$ cat src/rtl/ellipse_pixel_writer.sv
// Expands one first-quadrant ellipse point into its four mirrored pixels,
// drops axis duplicates, clips to the raster and issues frame-buffer writes.
module ellipse_pixel_writer #(
  parameter int H_RES   = 640,
  parameter int V_RES   = 480,
  parameter int ADDR_W  = 19,
  parameter int COLOR_W = 8
) (
  input  logic               clk,
  input  logic               rst_,
  input  logic               pt_valid,
  output logic               pt_ready,
  input  logic [9:0]         pt_x,
  input  logic [9:0]         pt_y,
  input  logic               pt_last,
  input  logic [9:0]         x0_in,
  input  logic [9:0]         y0_in,
  input  logic [COLOR_W-1:0] color_in,
  output logic               fb_we,
  input  logic               fb_ready,
  output logic [ADDR_W-1:0]  fb_addr,
  output logic [COLOR_W-1:0] fb_data,
  output logic               busy,
  output logic               done
);

  typedef enum logic {IDLE, EMIT} state_e;

  state_e             state_q, state_d;
  logic [1:0]         q_q, q_d;
  logic [9:0]         x_q, x_d, y_q, y_d, x0_q, x0_d, y0_q, y0_d;
  logic [COLOR_W-1:0] color_q, color_d;
  logic               last_q, last_d;
  logic               done_q, done_d;

  logic               x_neg, y_neg, suppress, advance;
  logic [11:0]        px, py;

  // Quadrants 1,2 mirror x; quadrants 2,3 mirror y.
  always_comb begin
    x_neg = q_q[0] ^ q_q[1];
    y_neg = q_q[1];
    px = x_neg ? ({2'b00, x0_q} - {2'b00, x_q}) : ({2'b00, x0_q} + {2'b00, x_q});
    py = y_neg ? ({2'b00, y0_q} - {2'b00, y_q}) : ({2'b00, y0_q} + {2'b00, y_q});
    suppress = (x_neg && (x_q == 10'd0)) || (y_neg && (y_q == 10'd0))
            || px[11] || (px[10:0] >= 11'(H_RES))
            || py[11] || (py[10:0] >= 11'(V_RES));
    fb_addr = ADDR_W'(py[10:0]) * ADDR_W'(H_RES) + ADDR_W'(px[10:0]);
    fb_data = color_q;
  end

  // NOTE: every signal driven here gets a default first so no latch is inferred.
  always_comb begin
    state_d  = state_q;
    q_d      = q_q;
    x_d      = x_q;
    y_d      = y_q;
    x0_d     = x0_q;
    y0_d     = y0_q;
    color_d  = color_q;
    last_d   = last_q;
    done_d   = 1'b0;
    pt_ready = 1'b0;
    busy     = 1'b0;
    fb_we    = 1'b0;
    advance  = 1'b0;
    unique case (state_q)
      IDLE: begin
        pt_ready = 1'b1;
        if (pt_valid) begin
          x_d     = pt_x;
          y_d     = pt_y;
          x0_d    = x0_in;
          y0_d    = y0_in;
          color_d = color_in;
          last_d  = pt_last;
          q_d     = 2'd0;
          state_d = EMIT;
        end
      end
      EMIT: begin
        busy    = 1'b1;
        fb_we   = !suppress;
        advance = !fb_we || fb_ready;
        if (advance) begin
          q_d = q_q + 2'd1;
          if (q_q == 2'd3) begin
            state_d = IDLE;
            done_d  = last_q;
          end
        end
      end
      default: state_d = IDLE;
    endcase
  end

  assign done = done_q;

  // NOTE: sequential state uses non-blocking assignments only.
  always_ff @(posedge clk or negedge rst_) begin
    if (!rst_) begin
      state_q <= IDLE;
      q_q     <= 2'd0;
      x_q     <= '0;
      y_q     <= '0;
      x0_q    <= '0;
      y0_q    <= '0;
      color_q <= '0;
      last_q  <= 1'b0;
      done_q  <= 1'b0;
    end else begin
      state_q <= state_d;
      q_q     <= q_d;
      x_q     <= x_d;
      y_q     <= y_d;
      x0_q    <= x0_d;
      y0_q    <= y0_d;
      color_q <= color_d;
      last_q  <= last_d;
      done_q  <= done_d;
    end
  end

endmodule

$ cat config.mk
export PLATFORM = asap7
export DESIGN_NAME = ellipse_pixel_writer
export DESIGN_NICKNAME = d
export VERILOG_FILES = /design/src/rtl/ellipse_pixel_writer.sv
export SDC_FILE = /design/constraint.sdc
export NUM_CORES = 1
export LEC_CHECK = 0
export CORE_AREA = 1.2 1.2 15.9 13.2
export CORNER = BC
export DETAILED_ROUTE_END_ITERATION = 10
export DIE_AREA = 0 0 17.1 14.4
export DONT_BUFFER_PORTS = 1
export GPL_ROUTABILITY_DRIVEN = 1
export PLACE_DENSITY = 0.73
export SETUP_SLACK_MARGIN = 40.0
export SYNTH_ARGS = -nofsm -noshare
export SYNTH_HDL_FRONTEND = slang
export SYNTH_SLANG_ARGS = --single-unit
$ cat constraint.sdc
# times in ps, capacitances in fF
create_clock -name clk -period 1185 [get_ports clk]
set_input_delay 237 -clock clk [delete_from_list [all_inputs] [get_ports clk]]
set_output_delay 237 -clock clk [all_outputs]
set_load 5 [all_outputs]
== Word-level counts from Yosys, hierarchy flattened ==
Cells that the tools add are included.

* Order comparisons: 2
* Multiplexer cells: 15
* Multipliers: 1
* Reduce and logical (&&, ||, !) cells: 13
* Bitwise gates (word level): 2
* Add/sub/neg operators: 6
* Equality and inequality tests: 3

{| class="wikitable"
|+ Operator list
! operator !! number
|-
| $mux W12 || 2
|-
| $add A10 B10 Y11 || 2
|-
| $sub A10 B10 Y11 || 2
|-
| $logic_not A10 Y1 || 2
|-
| $add A19 B11 Y19 || 1
|-
| $mul A11 B3 Y12 const B || 1
|-
| $ge A11 B10 Y1 const B || 1
|-
| $ge A11 B9 Y1 const B || 1
|-
| $mux W1 || 9
|-
| $logic_or A1 B1 Y1 || 6
|-
| $mux W2 || 2
|-
| $pmux W2 S2 || 1
|-
| $reduce_and A2 Y1 || 2
|-
| $add A2 B1 Y2 const B || 1
|-
| $eq A2 B2 Y1 const B || 1
|-
| $logic_and A1 B1 Y1 || 2
|-
| $ne A2 B1 Y1 const B || 1
|-
| $ne A2 B2 Y1 const B || 1
|-
| $pmux W1 S2 || 1
|-
| $logic_not A1 Y1 || 1
|-
| $not A1 Y1 || 1
|-
| $xor A1 B1 Y1 || 1
|}

* Input port bits: 53
* Word-level logic and storage cells: 51
* Register bits: 53

== Depth between registers and ports, before layout ==
Gate-level depths: netlist of the first run.

* Depth in word-level cells: 10
* Mapped depth: 19
* Depth with buffers taken out: 19

== Worst setup path after synthesis of the first run ==
Ideal clock, no wire load.

* Path kind: reg2out
* From: register y_q[1]
* To: output port fb_addr[18]
* Data arrival time: 448.2 ps
* Slack: 499.8 ps
* Cell stages (with the launch flop): 20
* Data required time: 948.0 ps
* Buffers on the path: 0
* Path through: DFFASRHQNx1 > INVx1 > FAx1 > MAJx2 > MAJx2 > OR2x2 > OA21x2 > XOR2x2 > XNOR2x2 > FAx1 > INVx1 > FAx1 > INVx1 > AO32x1 > AO22x1 > OAI21x1 > AO22x1 > XNOR2x1 > AND5x2 > XNOR2x1

* Longest elaborated chain between the ends: 4

{| class="wikitable"
|+ Ends and longest elaborated chain
! item !! line !! source
|-
| from (decl) || 31 || <nowiki>logic [9:0] x_q, x_d, y_q, y_d, x0_q, x0_d, y0_q, y0_d;</nowiki>
|-
| from (signal assigned) || 115 || <nowiki>y_q <= y_d;</nowiki>
|-
| $add A10 B10 Y11 or $sub A10 B10 Y11 (tied branches) || 44 || <nowiki>py = y_neg ? ({2'b00, y0_q} - {2'b00, y_q}) : ({2'b00, y0_q} + {2'b00, y_q});</nowiki>
|-
| $mux W12 * || 44 ||
|-
| $mul A11 B3 Y12 * || 48 || <nowiki>fb_addr = ADDR_W'(py[10:0]) * ADDR_W'(H_RES) + ADDR_W'(px[10:0]);</nowiki>
|-
| $add A19 B11 Y19 * || 48 ||
|-
| to (decl) || 21 || <nowiki>output logic [ADDR_W-1:0] fb_addr,</nowiki>
|}

Every way passes the cells marked *; elsewhere a longest branch is shown, timed or not.

== Worst setup path in the final report of the first run ==
* From: register q_q[1]
* To: output port fb_addr[18]

* Longest elaborated chain between the ends: 3

{| class="wikitable"
|+ Ends and longest elaborated chain
! item !! line !! source
|-
| from (decl) || 30 || <nowiki>logic [1:0] q_q, q_d;</nowiki>
|-
| from (signal assigned) || 113 || <nowiki>q_q <= q_d;</nowiki>
|-
| $mux W12 or $xor A1 B1 Y1 (tied branches) || 44, 41 ||
|-
| $mul A11 B3 Y12 or $mux W12 (tied branches) || 48, 43 ||
|-
| $add A19 B11 Y19 * || 48 ||
|}

Marks and branches as above.

==> impl_metrics.yaml, run 1 <==
timing:
  timing.setup.tns_ps: 0
  rsz0062_at_grt: "no"
  fin_ws_ps: 423
  hold_viol_final: 0
  fmax_ghz: 1.31
  slew_headroom: 0.547
  fin_crit_sh: 0.643
  worst-slew-pin-transition_ps: 145
  finalCriticalPeriod_ps: 762
  drv_slew: 0
  setup_viol: 0
  fin_skew_ps: 3.93
cells_and_area:
  regArea_um2: 20.1
  fin_area_um2: 79.6
  nets: 678
  diodes: 0
  area.growth.synth_to_final_pct: 4.02
  multi_input_area_um2: 50.8
  finalNonFillerCells: 706
  fill_cells: 886
  drive_above_1_share: 0.316
synth:
  synth_cell_type_count: 53
  synth_area_um2: 76.5
  yosys_register_bits: 53
  netlist.top_cell.by_area: "DFFASRHQNx1"
  synth_flop_cell: "DFFASRHQNx1"
  synthTopCellsByCount: "AO21x1 (66), INVx1 (64), AND3x1 (57)"
  seq_area_frac_synth: 0.263
  synth_top_area_frac: 0.263
  netlist_instances: 592
  yosys-top-cells-area: "DFFASRHQNx1 (26%), XNOR2x2 (9.0%), AO21x1 (7.5%)"
  avgSynthCellArea_um2: 0.129
  synth_most_common_cell: "AO21x1"
  synth-async-reset-ratio: 1.00
  ys_warn_count: 1
clocking:
  cts_resized: 0
  clk_pin_slew_ps: 23
  numCtsBuffers: 5
  cts_tree: "built"
  cts_root_buf: "BUFx4"
  clock_path_buffers: 2
  cts_sinks: 53
  cts_hold_buf: 0
  h-tree-depth: 2
  postCtsSetupRepairBufs: 0
  clk_latency_ps: 46
place:
  place.gp.congestion: 0.584
  dp_hpwl_um: 1280
  dpl_worst_slack_ps: 473
  dp_cells: 698
  portBuffers: 0
  dpl_cell_area_um2: 78.7
global_routing:
  grt_max_degree: 54
  overflow: 0
  grt_pass1_wl_um: 2440
  grt_use_total: 0.0741
  grt_pass1_vias: 4784
critical_path:
  crit_path_max_fanout: 16
  r2r.worst_path.cells: 14
  r2r-end: "state_q"
  cp.required_ps: 948
  reg2reg_from: "y_q[1]"
  end_kind: "primary output"
  crit_arrival_ps: 525
  r2r_slack_ps: 773
  crit_type: "reg -> out"
  crit_end: "fb_addr[18]"
  start_kind: "register"
  critPathLaunch: "q_q[1]"
detailed_routing:
  wl_per_cell_um: 2.21
  dr.pass1.iters: 4
  drtAntennaViolNets: 0
  drc_errors: 0
  first_iter_violations: 123
  vias: 5422
  via_per_inst: 7.68
  wirelength_um: 1560
die:
  die_width_um: 17.1
  ios: 84
  die_h_um: 14.4
  start_util: 0.450
  dieArea_um2: 246
  row_count: 43
  coreArea_um2: 170
worst_hold_path:
  hold_class: "reg -> reg"
  hold_depth: 1
job:
  max_cap_violations: 0
status:
  outcome: "finished, final reports clean"
-- final cells by class --
class | instances | area share
clock buffers | 6 | 0.00934
clock inverters | 2 | 0.00183
inverters | 65 | 0.0359
multi-input cells | 439 | 0.638
flip-flops and latches | 53 | 0.252
well taps | 86 | 0.0315
tie cells | 53 | 0.0291
repair buffers | 2 | 0.00220
-- logic make-up after synthesis --
kind of cell / share of synthesized area
AOI/OAI and AO/OA: 0.221
xor gates and xnor gates: 0.146
adders and majority gates: 0.0657
buffers and inverters: 0.0736
DFF: 0.263
other: 0.000572
and+or+nand+nor: 0.231
-- state kept, by name, summed over array words and instances (netlist names) --
register  count
x_q          10
x0_q         10
q_q           2
state_q       1
done          1
last_q        1
y0_q         10
fb_data       8
y_q          10
-- cell usage in the layout (no fill, tap or decap), types with 3 or more instances in the layout --
master,count
OA31x2,3
AO21x1,66
NOR2x1,21
AOI21x1,6
AO32x1,5
NAND3x1,4
MAJx2,29
AO211x2,5
XOR2x2,19
NAND2x1,26
TIEHIx1,53
OR2x2,17
AND2x2,28
AOI211x1,4
OR4x1,3
OR3x1,13
OAI22x1,3
BUFx4,5
XNOR2x2,43
XNOR2x1,6
AND3x1,57
OA211x2,5
AO22x1,6
OA21x2,16
AO21x2,3
OAI21x1,9
AND4x1,7
FAx1,6
INVx1,64
AO221x1,3
DFFASRHQNx1,53
-- critical path, cell delays in order, from the launching register on --
cell	delay, ps
DFFASRHQNx1	74
INVx1	62
OR2x2	29
OA21x2	18
XOR2x2	34
XNOR2x2	30
FAx1	24
INVx1	14
FAx1	29
INVx1	16
AO32x1	22
AO22x1	24
OAI21x1	7
AO22x1	20
XNOR2x1	20
AND5x2	27
XNOR2x1	23
-- how the worst min path moves through the flow --
stage / start / to / slack, ps
after global placement: last_q / done / 41
after detailed placement: last_q / done / 42
after floorplan: last_q / done / 40
after CTS: last_q / done / 42
final: last_q / done / 42
after global routing: last_q / done / 44
-- stage by stage --
| stage | hold WS (ps) | util |
|---|---|---|
| finish | 42.0 | 0.468 |
| global route | 43.8 | 0.468 |
| CTS | 41.7 | 0.468 |
| detailed placement | 41.6 | 0.463 |
| global placement | 41.4 | 0.463 |
| floorplan | 40.3 | - |
-- metal layers --
layer | share of wire | vias up | wire length (µm) | track usage
M7 | 0 | - | 0 | 0
M6 | 0 | 0 | 0 | 0
M5 | 0.047 | 0 | 73 | 0.0217
M4 | 0.13 | 61 | 196 | 0.0209
M3 | 0.43 | 357 | 671 | 0.133
M2 | 0.40 | 3001 | 621 | 0.187
M1 | - | 2003 | - | -
Power of run 1 is left out: the tool's default activity adds up to more than one toggle a clock period on the data nets, which glitch-free logic cannot reach.
==> run 2: changes to the inputs <==
- PLACE_DENSITY: 0.73 -> 0.75
- clock period: 1185 -> 660 ps (I/O delays scaled with it)
==> run 2 against run 1 <==
Cell count up 2.8%. Core utilization up 0.98 points. Clock skew up 0.29 ps. Global-route usage about the same. Worst setup slack worse by 380 ps. Wire length down 2.0%. Flip-flop and latch count unchanged. Count of clock-buffer cells in the layout unchanged. Cell area up 2.1%. Non-clock buffer count up 20. Via count down 0.68%. Hold slack better by 0.73 ps.
==> impl_metrics.yaml, run 2 (same netlist as run 1, synthesis figures left out) <==
status:
  outcome: "finished, final reports clean"
die:
  dieArea_um2: 246
  coreArea_um2: 170
  ios: 84
  start_util: 0.450
  die_h_um: 14.4
  die_width_um: 17.1
  row_count: 43
timing:
  setup_viol: 0
  fmax_ghz: 1.63
  timing.setup.tns_ps: 0
  drv_slew: 0
  fin_skew_ps: 4.21
  rsz0062_at_grt: "yes"
  finalCriticalPeriod_ps: 615
  fin_crit_sh: 0.932
  worst-slew-pin-transition_ps: 260
  hold_viol_final: 0
  slew_headroom: 0.189
clocking:
  clock_path_buffers: 2
  h-tree-depth: 2
  cts_sinks: 53
  cts_root_buf: "BUFx4"
  cts_tree: "built"
  clk_pin_slew_ps: 21
  clk_latency_ps: 46
  numCtsBuffers: 5
critical_path:
  crit_arrival_ps: 483
  end_kind: "primary output"
  crit_type: "reg -> out"
  cp.required_ps: 528
  critPathLaunch: "y0_q[1]"
  cpMaxStageDelayCell: "DFFASRHQNx1"
  critical-path-top-cell-by-count: "FAx1"
  crit_chain: "INVx2 > FAx1 > MAJx2 > MAJx2 > OR2x2 > OA21x2 > XOR2x2 > XNOR2x2 > FAx1 > INVx1 > FAx1 > INVx1 > AO32x1 > AO22x2 > BUFx3 > XNOR2x2 > AND4x2 > XOR2x1"
  cp_slowest_stage_delay_ps: 53
  start_kind: "register"
  reg2reg_from: "y0_q[1]"
  crit_path_max_fanout: 4
cells_and_area:
  drive_above_1_share: 0.342
  nets: 698
  final_cell_mix: "AO21x1 (66), INVx1 (63), AND3x1 (57), DFFASRHQNx1 (53), TIEHIx1 (53)"
  regArea_um2: 20.1
  fill_cells: 826
  area.growth.synth_to_final_pct: 6.19
  diodes: 0
  layout_commonest_cell: "AO21x1"
  multi_input_area_um2: 50.8
global_routing:
  grt_use_total: 0.0736
  grt_pass1_wl_um: 2440
  grt_pass1_vias: 4833
  overflow: 0
  grt_max_degree: 54
detailed_routing:
  drc_errors: 0
  first_iter_violations: 166
  routed-wl-m4_um: 198
  via_per_inst: 7.42
  wirelength_um: 1530
  vias: 5385
  drtAntennaViolNets: 0
  m2Wirelength_um: 587
  route.m3.wl_um: 693
  wl_per_cell_um: 2.11
  dr.pass1.iters: 4
job:
  max_cap_violations: 0
worst_hold_path:
  worstHoldStart: "last_q"
  hold_class: "reg -> reg"
place:
  portBuffers: 0
  dp_hpwl_um: 1240
  place.gp.congestion: 0.579
==> run 2: stage by stage <==
step	setup slack [ps]	hold slack, ps	util	instance area [µm²]	instances
global route	28.0	45.7	0.478	81.3	726
detailed placement	56.5	42.5	0.463	78.7	698
floorplan	79.8	40.3	-	78.8	644
global placement	66.1	41.4	0.463	78.7	698
finish	44.9	42.8	0.478	81.3	726
CTS	42.1	42.2	0.476	80.8	721
==> run 2: area by class of cell <==
cell class,count,area share
Multi-Input combinational cell,439,0.625
Sequential cell,53,0.247
Inverter,65,0.0353
Tap cell,86,0.0309
Tie cell,53,0.0285
Timing Repair Buffer,22,0.0237
Clock buffer,6,0.00718
Clock inverter,2,0.00215
==> run 2: worst max-delay path: cells and delay by family, from the launching register on <==
| family | cells | cell delay, ps |
|---|---|---|
| AOI/OAI and AO/OA | 3 | 58 |
| and+or+nand+nor | 2 | 46 |
| adders and majority gates | 5 | 122 |
| DFF | 1 | 53 |
| buffers and inverters | 4 | 54 |
| xor gates and xnor gates | 4 | 104 |
==> run 2: what timing repair did <==
item                                    in CTS  in global routing
setup buffers                               15                  5
hold buffers                                 0                  0
endpoints found under the setup margin       3                  3
resized for setup                            1                  2
pin swaps                                    7                 10
==> run 2: worst paths after layout <==
| check | slack (ps) | cells after the start | to |
|---|---|---|---|
| setup reg to reg | 268 | 14 | state_q |
| hold reg to reg | 43 | 1 | done |
| hold / removal | 43 | 1 | done |
| setup / recovery | 45 | 18 | fb_addr[17] |
| max in group asynchronous | 571 | 0 | y0_q[4] |
| min in group asynchronous | 67 | 0 | x0_q[6] |
==> run 2: metal layers <==
layer  part of all wire  global-route usage  up-vias
M1                    -                   -     2043
M2                 0.38               0.179     2926
M3                 0.45               0.137      366
M4                 0.13              0.0273       50
M5                0.035              0.0163        0
M6                    0                   0        0
M7                    0                   0        -
Power of run 2 is left out for the same reason.
==> run 3: changes to the inputs <==
- CORE_AREA: 1.2 1.2 15.9 13.2 -> 1.2 1.2 17.9 14.8
- DIE_AREA: 0 0 17.1 14.4 -> 0 0 19.1 16
- PLACE_DENSITY: 0.75 -> 0.64
==> run 3 against run 2 <==
Worst setup slack improved by 2.4 ps. Non-clock buffer count decreased by 2. Critical path depth increased by 1. Sequential share of layout area decreased by 0.17 points. Register-to-register slack got worse by 6 ps. Critical endpoint is now fb_addr[18]. Highest routed layer unchanged.
==> impl_metrics.yaml, run 3 (same netlist as run 1, synthesis figures left out) <==
critical_path:
  reg2reg_from: "y_q[1]"
  crit_chain: "BUFx3 > OA211x2 > OR3x1 > AND2x2 > AO21x1 > XNOR2x2 > XNOR2x2 > AND2x4 > FAx1 > INVx1 > FAx1 > INVx1 > AO32x1 > AO22x2 > OAI21x1 > AO22x2 > XNOR2x1 > AND5x2 > XNOR2x1"
  critPathLaunch: "y_q[1]"
  r2r_slack_ps: 262
  start_kind: "register"
  crit_type: "reg -> out"
  r2r-end: "state_q"
  crit_arrival_ps: 481
  cp.required_ps: 528
  crit_cells: 19
  path_delay_family: "compound AO/OA/AOI/OAI gates"
  cp_slowest_stage_delay_ps: 49
  crit_path_max_fanout: 4
  r2r.worst_path.cells: 15
  crit_end: "fb_addr[18]"
  end_kind: "primary output"
  cpMaxStageDelayCell: "DFFASRHQNx1"
  worst-path-buf-inv: 3
clocking:
  numCtsBuffers: 5
  cts_root_buf: "BUFx4"
  clock_path_buffers: 2
  h-tree-depth: 2
  clk_pin_slew_ps: 22
  cts_sinks: 53
  clk_latency_ps: 46
  cts_tree: "built"
cells_and_area:
  fin_area_um2: 81.8
  nets: 696
  fill_cells: 1063
  diodes: 0
  area.growth.synth_to_final_pct: 6.94
  layout_commonest_cell: "AO21x1"
  drive_above_1_share: 0.340
  final_cell_mix: "AO21x1 (66), INVx1 (63), AND3x1 (57), DFFASRHQNx1 (53), TIEHIx1 (53)"
timing:
  fmax_ghz: 1.63
  timing.setup.tns_ps: 0
  fin_crit_sh: 0.928
  fin_ws_ps: 47.2
  drv_slew: 0
  rsz0062_at_grt: "yes"
  slew_headroom: 0.632
  fin_skew_ps: 3.72
  finalCriticalPeriod_ps: 613
  setup_viol: 0
  hold_viol_final: 0
  timing.hold.ws_ps: 42.5
  worst-slew-pin-transition_ps: 118
detailed_routing:
  drc_errors: 0
  wirelength_um: 1650
  via_per_inst: 7.36
  wl_per_cell_um: 2.24
  drtAntennaViolNets: 0
  first_iter_violations: 148
  vias: 5419
  dr.pass1.iters: 3
global_routing:
  grt_pass1_vias: 4800
  overflow: 0
  grt_max_degree: 54
  grt_use_total: 0.0643
  grt_pass1_wl_um: 2550
worst_hold_path:
  hold_class: "reg -> reg"
place:
  place.gp.congestion: 0.570
  dpl_worst_slack_ps: 59.9
  dpl_cell_area_um2: 79.1
  portBuffers: 0
  dp_hpwl_um: 1290
die:
  coreArea_um2: 220
  die_h_um: 16
  ios: 84
  row_count: 49
  die_width_um: 19.1
  start_util: 0.348
  dieArea_um2: 306
job:
  max_cap_violations: 0
status:
  outcome: "finished, final reports clean"
## run 3: cell count changes in the layout (fill, tap and decap cells not counted), sizes merged
cell	change
INV	-2
## run 3: how the worst min path moves through the flow
stage                      start   end  slack (ps)  cells after the start
after floorplan           last_q  done          40                      1
after global placement    last_q  done          41                      1
after detailed placement  last_q  done          42                      1
after CTS                 last_q  done          42                      1
after global routing      last_q  done          43                      1
final                     last_q  done          42                      1
## run 3: timing repair
item	CTS	global route
hold buffers	0	0
resized for setup	4	0
endpoints found under the setup margin	3	3
setup buffers	12	5
pin swaps	8	7
## run 3: metrics by stage
stage,util,instances
5_1_grt,0.372,736
3_3_place_gp,0.360,711
3_5_place_dp,0.360,711
4_1_cts,0.370,731
2_1_floorplan,-,644
6_report,0.372,736
## run 3: metal layers
metal | GRT usage | wire length (µm) | vias up
M4 | 0.0270 | 185 | 49
M6 | 0 | 0 | 0
M2 | 0.168 | 718 | 3009
M3 | 0.105 | 676 | 319
M7 | 0 | 0 | -
M5 | 0.0166 | 65 | 0
M1 | - | - | 2042
## run 3: final cells by class
cell class | count | area, µm² | area share
timing repair buffer | 20 | 1.75 | 0.0214
inverter | 65 | 2.87 | 0.0351
clock buffer | 8 | 1.09 | 0.0134
sequential | 53 | 20.1 | 0.246
multi-input combinational | 439 | 50.8 | 0.621
tap | 98 | 2.86 | 0.0349
tie | 53 | 2.32 | 0.0283
## run 3: worst reg2reg max path, delay by kind of cell (launching register included)
family | cells | stage delay, ps
AO/OA/AOI/OAI | 4 | 71
XOR/XNOR | 1 | 37
adder cells (fa/ha/maj) | 3 | 69
buffers and inverters | 2 | 29
flip-flops | 1 | 49
AND/OR/NAND/NOR | 5 | 130
Power of run 3 is left out for the same reason.
